==> src/rtl/trap_ctrl.sv <==
// trap_ctrl: ROB-side trap sequencer.
//
// When the committing ROB head carries an exception, this block reports it
// to the CSR unit, flushes the pipeline for FLUSH_CYCLES cycles, and then
// redirects fetch to the trap vector that the CSR unit returned. Commit is
// stalled (trap_busy) from the cycle after the trigger until the redirect is
// accepted. Every output is a register, so no input reaches an output
// combinationally.
//
// Ports:
//   clk, rst                 clock, synchronous active-high reset
//   rob_head_*               ROB head status: valid, error, ecause, pc[31:2], tval
//   trap_busy                trap in progress, ROB must hold the head
//   rob_flush                pipeline flush, REPORT through the end of FLUSH
//   rob_csr_valid/epc/ecause/tval
//                            one-cycle trap report to the CSR unit
//   csr_tvec                 trap vector[31:2] from the CSR unit
//   redirect_valid/pc/ready  fetch redirect handshake
//   trap_count               traps taken, wraps modulo 2^16
module trap_ctrl #(
  parameter int FLUSH_CYCLES = 2  // rob_flush high time, legal range 1..15
) (
  input  logic        clk,
  input  logic        rst,
  input  logic        rob_head_valid,
  input  logic        rob_head_error,
  input  logic [4:0]  rob_head_ecause,
  input  logic [29:0] rob_head_pc,
  input  logic [31:0] rob_head_tval,
  output logic        trap_busy,
  output logic        rob_flush,
  output logic        rob_csr_valid,
  output logic [29:0] rob_csr_epc,
  output logic [4:0]  rob_csr_ecause,
  output logic [31:0] rob_csr_tval,
  input  logic [29:0] csr_tvec,
  output logic        redirect_valid,
  output logic [29:0] redirect_pc,
  input  logic        redirect_ready,
  output logic [15:0] trap_count
);

  typedef enum logic [1:0] {IDLE, REPORT, FLUSH, REDIRECT} state_t;

  localparam logic [3:0] FLUSH_LOAD = 4'(FLUSH_CYCLES - 1);

  state_t     state;
  logic [3:0] flush_cnt;

  always_ff @(posedge clk) begin
    if (rst) begin
      state          <= IDLE;
      flush_cnt      <= '0;
      trap_busy      <= 1'b0;
      rob_flush      <= 1'b0;
      rob_csr_valid  <= 1'b0;
      rob_csr_epc    <= '0;
      rob_csr_ecause <= '0;
      rob_csr_tval   <= '0;
      redirect_valid <= 1'b0;
      redirect_pc    <= '0;
      trap_count     <= '0;
    end else begin
      case (state)
        IDLE: begin
          // Head inputs only matter here, so anything presented while busy
          // is naturally ignored.
          if (rob_head_valid && rob_head_error) begin
            rob_csr_epc    <= rob_head_pc;
            rob_csr_ecause <= rob_head_ecause;
            rob_csr_tval   <= rob_head_tval;
            rob_csr_valid  <= 1'b1;
            rob_flush      <= 1'b1;
            trap_busy      <= 1'b1;
            state          <= REPORT;
          end
        end
        REPORT: begin
          // tvec is taken at the end of the report cycle; any CSR update the
          // report causes lands afterwards and is not seen here.
          redirect_pc   <= csr_tvec;
          rob_csr_valid <= 1'b0;
          flush_cnt     <= FLUSH_LOAD;
          if (FLUSH_CYCLES > 1) begin
            state <= FLUSH;
          end else begin
            rob_flush      <= 1'b0;
            redirect_valid <= 1'b1;
            state          <= REDIRECT;
          end
        end
        FLUSH: begin
          // REPORT already counted as the first flush cycle, so the counter
          // covers the remaining FLUSH_CYCLES-1.
          if (flush_cnt == 4'd1) begin
            rob_flush      <= 1'b0;
            redirect_valid <= 1'b1;
            state          <= REDIRECT;
          end else begin
            flush_cnt <= flush_cnt - 4'd1;
          end
        end
        REDIRECT: begin
          if (redirect_ready) begin
            redirect_valid <= 1'b0;
            trap_busy      <= 1'b0;
            trap_count     <= trap_count + 16'd1;
            state          <= IDLE;
          end
        end
        default: state <= IDLE;
      endcase
    end
  end

endmodule

==> config.mk <==
export PLATFORM = ihp-sg13g2
export DESIGN_NAME = trap_ctrl
export DESIGN_NICKNAME = d
export VERILOG_FILES = /design/src/rtl/trap_ctrl.sv
export SDC_FILE = /design/constraint.sdc
export NUM_CORES = 1
export LEC_CHECK = 0
export BUFFER_PORTS_ARGS = -buffer_cell sg13g2_buf_2
export CAP_MARGIN = 10
export CORE_MARGIN = 18
export CORE_UTILIZATION = 45
export DETAILED_ROUTE_END_ITERATION = 12
export GPL_TIMING_DRIVEN = 0
export PLACE_DENSITY_LB_ADDON = 0.15
export SYNTH_ARGS = -nofsm -noshare
export SYNTH_HDL_FRONTEND = slang
export SYNTH_SLANG_ARGS = --single-unit
==> constraint.sdc <==
create_clock -name clk -period 2.75 [get_ports clk]
set_clock_uncertainty 0.15 [all_clocks]
set_input_delay 0.275 -clock clk [delete_from_list [all_inputs] [get_ports clk]]
set_output_delay 0.275 -clock clk [all_outputs]
set_load 0.01 [all_outputs]
==> run_results.csv, run 1 <==
group,metric,value,unit
cts,numCtsBuffers,49,
yosys,syn_area,0.00990,sq mm
sta,setup_viol,0,
cts,clock_latency,360,ps
grt,grt_pass1_vias,5783,
pwr,leakage,0.503,uW
job,cap_violations,0,
critical_path,reg2reg_depth,9,
floorplan,chipHeight,184,um
critical_path,rr_endpoint,"rob_csr_tval[2]",
final_layout,layout_common_cells,"buf_2 (233), nand2_1 (206), dfrbpq_1 (123), tiehi (123), a21oi_1 (110)",
yosys,synth_comb_area_leader,"simple AND/OR/NAND/NOR gates",
final_layout,post_route_cells_drive_above_1_share,0.269,
final_layout,finalInstanceArea,0.0161,sq mm
final_layout,area_growth,62.9,%
final_layout,final_common_cell,"buf_2",
yosys,yosys_warnings,1,
cts,cts_setup_buffers,0,
sta,worstMarginPinSlew,244,ps
placement,place_hpwl,19.3,mm
cts,htree_levels,5,
status,outcome,"finished with violations",
drt,metal3RoutedLength,10.7,mm
floorplan,rows,39,
sta,tns,0,ps
sta,layout_min_cycle_time,1440,ps
drt,drt_iter0_markers,358,
critical_path,worstPathMaxFanout,8,
floorplan,die_area,0.0340,sq mm
drt,metal2_length,15.2,mm
critical_path,cp.arrival,1510,ps
critical_path,worstPathRequired,2820,ps
drt,route.metal4.wl,975,um
placement,io_buffers,217,
yosys,synth-seq-cells,123,
yosys,syn_inst,572,
cts,ctsLongestPathBuffers,3,
critical_path,cpMaxStageDelayCell,"dfrbpq_1",
min_path,min_path_cells,4,
yosys,syn_area_per_cell,17.3,sq um
yosys,synth_compound_area_frac,0.115,
floorplan,coreArea,0.0218,sq mm
critical_path,crit_start,"state[0]",
pwr,cellPowerDensity,332,mW/mm^2
yosys,synth.mux.area_fraction,0.00550,
grt,grt_first_pass_wirelength,40.8,mm
final_layout,multi_input_area,0.00339,sq mm
yosys,yosysSeqAreaShare,0.609,
grt,antenna_found_initial,0,
critical_path,critPathKind,"reg -> reg",
final_layout,nets,1197,
critical_path,crit_path_cell_trace,"buf_16, nor2_2, and3_1, buf_2, buf_8, buf_8, buf_1, nand2_1, a21oi_1",
sta,final_max_slew_viol_count,0,
cts,clock-root-buffer,"buf_8",
grt,grt-ovfl-total,0,
grt,grt_max_degree,17,
min_path,hp-class,"in -> reg",
drt,drtAntennaViolNets,0,
drt,vias_per_cell,5.08,
drt,routed_wl,26.9,mm
cts,clock-sinks,123,
floorplan,start_util,0.454,
min_path,min_from,"redirect_ready",
cts,cts_tree,"built",
critical_path,end_kind,"flop",
drt,drt_first_pass_iters,4,
final_layout,diodes,0,
floorplan,dieWidth,184,um
critical_path,cp_common_cell,"buf_8",
critical_path,worstSetupPathDepth,9,
final_layout,regArea,0.00603,sq mm
critical_path,ff2ff_setup_slack,1310,ps
grt,grtUsageTotal,0.106,
placement,gp_congestion,0.559,
sta,drv_fanout,1,
final_layout,fin_util,0.740,
critical_path,crit_path_max_incr_delay,200,ps
drt,vias,5576,
drt,drc,0,
sta,finalCritPeriodShare,0.523,
drt,routedWlPerCell,24.5,um
pwr,max-vdd-ir-drop,0.00257,V
sta,max_slew_margin,0.903,
sta,fmax,696,MHz
critical_path,crit_buf_inv,5,
yosys,yosys.area_share.simple,0.210,
sta,rsz0062_at_grt,"no",
sta,fin_ws,1310,ps
yosys,synthXorXnorAreaFrac,0.0117,
yosys,ys_types,32,
status,violations,"fanout limit",
critical_path,cp-endpoint,"rob_csr_tval[2]",
critical_path,worstReg2RegStart,"state[0]",
sta,hold_viol_final,0,
placement,postPlaceCellArea,0.0130,sq mm
yosys,synthFlopType,"dfrbpq_1",
placement,post-place-ws,1170,ps
critical_path,worstSetupStartpointType,"flop",
cts,path_clk_slew,20,ps
final_layout,nFillCells,909,
floorplan,nWellTaps,0,
critical_path,crit_family,"buffers and inverters",
cts,cts_resized,0,
floorplan,top_level_ports,219,
## metrics by stage
step | hold slack, ps | total power, uW | std cells
finish | 42.3 | 5350 | 1098
global route | 22.9 | 5500 | 1098
CTS | 30.8 | 5360 | 1098
detailed placement | 139 | 2860 | 947
global placement | 135 | 2830 | 911
floorplan | 153 | 2700 | 694
## cell type report
type	instances	area share
inverters	5	0.00169
tie cells	123	0.0553
clock buffers	49	0.0933
plain buffers	41	0.0276
repair buffers	350	0.236
clock inverters	5	0.00169
multi-input cells	402	0.210
flip-flops and latches	123	0.374
## metal layers
| layer | up-vias | global-route usage | part of all wire |
|---|---|---|---|
| Metal1 | 2912 | - | - |
| Metal5 | - | 0 | 0.00033 |
| Metal4 | 2 | 0.00266 | 0.036 |
| Metal2 | 2519 | 0.283 | 0.56 |
| Metal3 | 143 | 0.154 | 0.40 |
## Yosys cell counts, drive strengths merged (3+ instances only)
master / number / share of area
mux2: 3 / 0.0055
nand2b: 5 / 0.0046
nor2b: 5 / 0.0046
o21ai: 13 / 0.012
or3: 5 / 0.0064
dfrbpq: 123 / 0.61
nand2: 206 / 0.15
xor2: 7 / 0.010
nand3: 8 / 0.0073
inv: 5 / 0.0027
and3: 3 / 0.0038
buf: 41 / 0.045
and2: 3 / 0.0027
nand4: 4 / 0.0044
nor3: 6 / 0.0062
or2: 3 / 0.0027
nor2: 15 / 0.012
a21oi: 111 / 0.10
## registers in the layout, indices dropped and copies added, names as in the netlist
signal and flops:
flush_cnt 4, redirect_pc 30, redirect_valid 1, rob_csr_ecause 5
rob_csr_epc 30, rob_csr_tval 32, rob_csr_valid 1, rob_flush 1
state 2, trap_busy 1, trap_count 16
## where the power goes
group          internal (uW)  switching, uW
Clock                   1730            686
Combinational            204            188
Sequential              2520           25.9
Total                   4450            900
## cells by family after synthesis
family	count (synthesis)
muxes	3
xor gates and xnor gates	8
and+or+nand+nor	266
DFF	123
AOI/OAI and AO/OA	125
buffers and inverters	46
other	1
## worst min-delay path by stage
stage,to,slack [ps]
after CTS,redirect_valid,30
after global placement,rob_csr_tval[17],140
after global routing,redirect_valid,20
after floorplan,redirect_pc[0],150
after detailed placement,rob_csr_tval[17],140
final,redirect_valid,40
## timing repair
item / CTS / global route
hold buffers: 97 / 0
endpoints found under the hold margin: 97 / 0
setup endpoints to repair: 0 / 0
## worst reg2reg max path: stages (launching register included)
cell	delay, ps
dfrbpq_1	200
buf_16	90
nor2_2	80
and3_1	140
buf_2	110
buf_8	100
buf_8	70
buf_1	150
nand2_1	120
a21oi_1	100
Power figures use the tool's default switching activity.
==> inputs of run 2 (changes only) <==
==> constraint.sdc (replaced) <==
create_clock -name clk -period 1.45 [get_ports clk]
set_clock_uncertainty 0.15 [all_clocks]
set_input_delay 0.145 -clock clk [delete_from_list [all_inputs] [get_ports clk]]
set_output_delay 0.145 -clock clk [all_outputs]
set_load 0.01 [all_outputs]
==> run_results.csv, run 2 (synthesis gave the netlist of run 1 again) <==
group,metric,value,unit
cts,cts_tree,"built",
sta,layout_min_cycle_time,1360,ps
final_layout,area_growth,63.5,%
pwr,total_power,10100,uW
sta,tns,0,ps
cts,htree_levels,5,
final_layout,nFillCells,903,
critical_path,cp_common_cell,"buf_1",
pwr,netSwitchingFraction,0.168,
sta,finalCritPeriodShare,0.938,
pwr,power_frac_clock,0.451,
final_layout,diodes,0,
pwr,switchingPower,1710,uW
placement,io_buffers,217,
final_layout,reg_top3,"rob_csr_tval x32, redirect_pc x30, rob_csr_epc x30",
floorplan,dieWidth,184,um
floorplan,chipHeight,184,um
pwr,cellPowerDensity,627,mW/mm^2
sta,max_slew_margin,0.898,
drt,routedWlPerCell,24.5,um
sta,fmax,735,MHz
critical_path,critPathKind,"reg -> reg",
grt,grt_pass1_vias,5792,
cts,clock-root-buffer,"buf_8",
pwr,p_int,8440,uW
floorplan,nWellTaps,0,
final_layout,post_route_cells_drive_above_1_share,0.276,
cts,path_clk_slew,20,ps
drt,metal2_length,15.2,mm
drt,drc,0,
sta,hold_viol_final,0,
cts,clock_latency,360,ps
final_layout,layout_common_cells,"buf_2 (240), nand2_1 (205), dfrbpq_1 (123), tiehi (123), a21oi_1 (110)",
cts,numCtsBuffers,49,
critical_path,crit_family,"buffers and inverters",
sta,setup_viol,0,
pwr,seq_power_share,0.475,
critical_path,crit_path_max_incr_delay,190,ps
drt,metal3RoutedLength,10.8,mm
critical_path,crit_buf_inv,4,
pwr,max-vdd-ir-drop,0.00933,V
grt,grt_max_degree,17,
min_path,hp-class,"in -> reg",
pwr,power_frac_comb,0.074,
final_layout,final_common_cell,"buf_2",
floorplan,top_level_ports,219,
cts,ctsLongestPathBuffers,3,
status,outcome,"finished with violations",
floorplan,coreArea,0.0218,sq mm
final_layout,regMostFlops,"rob_csr_tval",
drt,route.metal4.wl,934,um
status,violations,"fanout limit",
floorplan,die_area,0.0340,sq mm
floorplan,start_util,0.454,
grt,grtUsageTotal,0.106,
grt,grt-ovfl-total,0,
critical_path,end_kind,"flop",
sta,final_max_slew_viol_count,0,
final_layout,largest_reg_flops,32,
critical_path,worstSetupStartpointType,"flop",
grt,grt_first_pass_wirelength,40.8,mm
drt,vias,5562,
drt,routed_wl,26.9,mm
drt,drt_first_pass_iters,4,
pwr,leakage,0.501,uW
job,cap_violations,0,
placement,gp_congestion,0.559,
critical_path,worstPathMaxFanout,8,
final_layout,nets,1199,
sta,worstMarginPinSlew,257,ps
sta,drv_fanout,1,
critical_path,cpMaxStageDelayCell,"dfrbpq_1",
drt,drtAntennaViolNets,0,
grt,antenna_found_initial,0,
drt,vias_per_cell,5.06,
cts,clock-sinks,123,
placement,place_hpwl,19.3,mm
sta,rsz0062_at_grt,"no",
critical_path,worstPathRequired,1530,ps
critical_path,cp.arrival,1440,ps
floorplan,rows,39,
critical_path,crit_path_cell_trace,"buf_1, buf_1, nor2_2, buf_2, buf_1, nand2_1, a21oi_1",
drt,drt_iter0_markers,329,
-- run 2: cell count changes in the layout (fill, tap and decap cells not counted) --
cell,change
buf_2,+7
buf_1,-8
nand2_1,-1
dlygate4sd3_1,+2
nand2_2,+1
buf_4,+1
-- run 2: worst paths after layout --
path	slack [ps]	endpoint	cells after the start	from
worst max-delay path	90	redirect_pc[23]	7	state[1]
worst min-delay path	9	rob_csr_tval[17]	3	rst
worst max register to register	90	redirect_pc[23]	7	state[1]
worst min register to register	150	rob_csr_tval[17]	2	rob_csr_tval[17]
-- run 2: power by group through the flow --
stage / Clock [uW] / Sequential, uW / Combinational (uW)
finish: 4570 / 4820 / 749
global route: 4790 / 4830 / 819
CTS: 4620 / 4820 / 727
detailed placement: 0 / 4860 / 560
global placement: 0 / 4850 / 519
floorplan: 0 / 4870 / 246
-- run 2: per-stage QoR --
stage                      util  hold slack [ps]  cell area (sq um)  setup slack (ps)  instances
final                     0.743             9.08              16200              89.5       1100
after global routing      0.743             3.54              16200              10.1       1100
after CTS                 0.741             7.90              16100             0.717       1099
after detailed placement  0.597              139              13000             -2.18        947
after global placement    0.585              135              12800               191        911
after floorplan               -              101              10800               258        694
-- run 2: cell type report --
type | instances | area (sq um) | area share
Timing Repair Buffer | 353 | 3870 | 0.239
Clock inverter | 5 | 27.2 | 0.00168
Tie cell | 123 | 893 | 0.0552
Multi-Input combinational cell | 402 | 3400 | 0.210
Buffer | 40 | 437 | 0.0270
Inverter | 5 | 27.2 | 0.00168
Clock buffer | 49 | 1500 | 0.0929
Sequential cell | 123 | 6030 | 0.372
-- run 2: timing repair --
item	CTS	global route
endpoints found under the setup margin	0	25
endpoints found under the hold margin	99	1
resized for setup	0	8
hold buffers	98	1
setup buffers	0	1
-- run 2: per-layer routing --
layer,GRT usage,share of wire
Metal2,0.283,0.57
Metal3,0.155,0.40
Metal4,0.00266,0.035
Metal5,0,0.00033
-- run 2: worst register-to-register path: cells and delay by family (launching register included) --
family                 cells  stage delay (ps)
AND/OR/NAND/NOR            2              240
AO/OA/AOI/OAI              1               80
buffers and inverters      4              560
flip-flops                 1              190
==> inputs of run 3 (changes only) <==
--- a/config.mk
+++ b/config.mk
@@ -9,6 +9,7 @@
 export CAP_MARGIN = 10
 export CORE_MARGIN = 18
 export CORE_UTILIZATION = 45
+export CTS_BUF_LIST = sg13g2_buf_4
 export DETAILED_ROUTE_END_ITERATION = 12
 export GPL_TIMING_DRIVEN = 0
 export PLACE_DENSITY_LB_ADDON = 0.15
==> constraint.sdc (replaced) <==
create_clock -name clk -period 1.09 [get_ports clk]
set_clock_uncertainty 0.15 [all_clocks]
set_input_delay 0.109 -clock clk [delete_from_list [all_inputs] [get_ports clk]]
set_output_delay 0.109 -clock clk [all_outputs]
set_load 0.01 [all_outputs]
==> run_results.csv, run 3 (synthesis gave the netlist of run 1 again) <==
group,metric,value,unit
status,outcome,"finished with violations",
status,violations,"fanout limit, setup timing",
floorplan,chipHeight,184,um
grt,grt_first_pass_wirelength,41.9,mm
critical_path,worstReg2RegStart,"state[1]",
drt,drc,0,
final_layout,reg_top3,"rob_csr_tval x32, redirect_pc x30, rob_csr_epc x30",
final_layout,fin_util,0.799,
cts,clock-sinks,123,
floorplan,die_area,0.0340,sq mm
final_layout,layout_common_cells,"buf_2 (236), nand2_1 (133), tiehi (123)",
final_layout,multi_input_area,0.00404,sq mm
floorplan,dieWidth,184,um
final_layout,diodes,0,
cts,clock-root-buffer,"buf_4",
drt,drtAntennaViolNets,0,
critical_path,ff2ff_setup_slack,-140,ps
drt,vias,5918,
final_layout,post_route_cells_drive_above_1_share,0.431,
placement,gp_congestion,0.526,
critical_path,worstSetupStartpointType,"flop",
drt,routed_wl,30.6,mm
sta,final_max_slew_viol_count,0,
pwr,leakage,0.461,uW
placement,post-place-ws,-558,ps
placement,io_buffers,217,
cts,ctsLongestPathBuffers,3,
grt,grtUsageTotal,0.109,
min_path,min_from,"redirect_ready",
sta,hold_viol_final,0,
critical_path,reg2reg_depth,8,
sta,fmax,812,MHz
sta,setup_viol,114,
final_layout,area_growth,75.9,%
sta,fin_ws,-142,ps
job,cap_violations,0,
cts,numCtsBuffers,49,
drt,drt_first_pass_iters,5,
placement,place_hpwl,19.0,mm
final_layout,nets,1235,
critical_path,end_kind,"flop",
grt,grt_max_degree,17,
final_layout,final_common_cell,"buf_2",
critical_path,worstPathRequired,1190,ps
cts,path_clk_slew,40,ps
pwr,cellPowerDensity,617,mW/mm^2
floorplan,top_level_ports,219,
final_layout,largest_reg_flops,32,
sta,finalCritPeriodShare,1.13,
sta,drv_fanout,1,
sta,max_slew_margin,0.893,
drt,vias_per_cell,5.21,
drt,drt_iter0_markers,381,
pwr,total_power,10700,uW
floorplan,nWellTaps,0,
floorplan,start_util,0.454,
final_layout,regMostFlops,"rob_csr_tval",
min_path,min_path_cells,6,
floorplan,rows,39,
critical_path,cp.arrival,1330,ps
drt,routedWlPerCell,27.0,um
grt,grt_pass1_vias,5743,
sta,worstMarginPinSlew,268,ps
critical_path,worstPathMaxFanout,8,
min_path,hp-class,"in -> reg",
min_path,holdPathEnd,"trap_count[0]",
sta,rsz0062_at_grt,"yes",
grt,antenna_found_initial,0,
final_layout,nFillCells,766,
cts,clock_latency,380,ps
critical_path,critPathKind,"reg -> reg",
critical_path,rr_endpoint,"rob_csr_tval[2]",
cts,cts_tree,"built",
cts,htree_levels,5,
final_layout,regArea,0.00604,sq mm
floorplan,coreArea,0.0218,sq mm
pwr,max-vdd-ir-drop,0.00932,V
sta,layout_min_cycle_time,1230,ps
grt,grt-ovfl-total,0,
[run 3: worst max-delay path by stage]
stage          cells after the start          endpoint  slack (ps)     startpoint
2_1_floorplan                      5    trap_count[14]         -70  trap_count[2]
3_3_place_gp                       6    trap_count[14]        -130       state[0]
3_5_place_dp                      10  rob_csr_tval[13]        -560       state[0]
4_1_cts                            9  rob_csr_tval[11]        -110       state[0]
5_1_grt                            8   rob_csr_tval[2]        -210       state[1]
6_report                           8   rob_csr_tval[2]        -140       state[1]
[run 3: metrics by stage]
step	setup TNS [ps]	cell area (sq um)	cells	hold WS [ps]
floorplan	-233	10800	694	64.8
CTS	-6000	16500	1121	-249
detailed placement	-30100	13000	947	133
finish	-8220	17400	1136	36.5
global placement	-6160	12800	911	130
global route	-16090	17400	1136	10.3
[run 3: what timing repair did]
item | CTS | global route
gates resized for setup | 132 | 138
pin swaps | 25 | 50
gates cloned | 0 | 0
hold endpoints to repair | 106 | 1
hold buffers | 102 | 1
setup buffers | 20 | 14
endpoints found under the setup margin | 116 | 117
[run 3: final cells by class]
cell class	instances	area share
flip-flops and latches	123	0.347
repair buffers	390	0.288
multi-input cells	402	0.232
tie cells	123	0.0513
clock buffers	49	0.0409
plain buffers	39	0.0377
inverters	5	0.00188
clock inverters	5	0.00156
[run 3: power by group]
part | internal [uW] | switching, uW
Combinational | 773 | 599
Clock | 1650 | 1300
Sequential | 6330 | 76.6
[run 3: layer usage]
metal   global-route usage  part of all wire  wire length [um]  vias up
Metal5                   0                 0                 0        -
Metal4             0.00770             0.046              1390        0
Metal1                   -                 -                 -     2994
Metal2               0.295              0.57             17400     2757
Metal3               0.152              0.38             11800      167
[run 3: worst max-delay path, cell delays in order, from the launching register on]
cell	delay (ps)
dfrbpq_2	200
nor2_2	80
buf_2	100
nand3_1	130
buf_8	140
buf_8	80
buf_16	70
nand2_1	60
a21oi_1	90
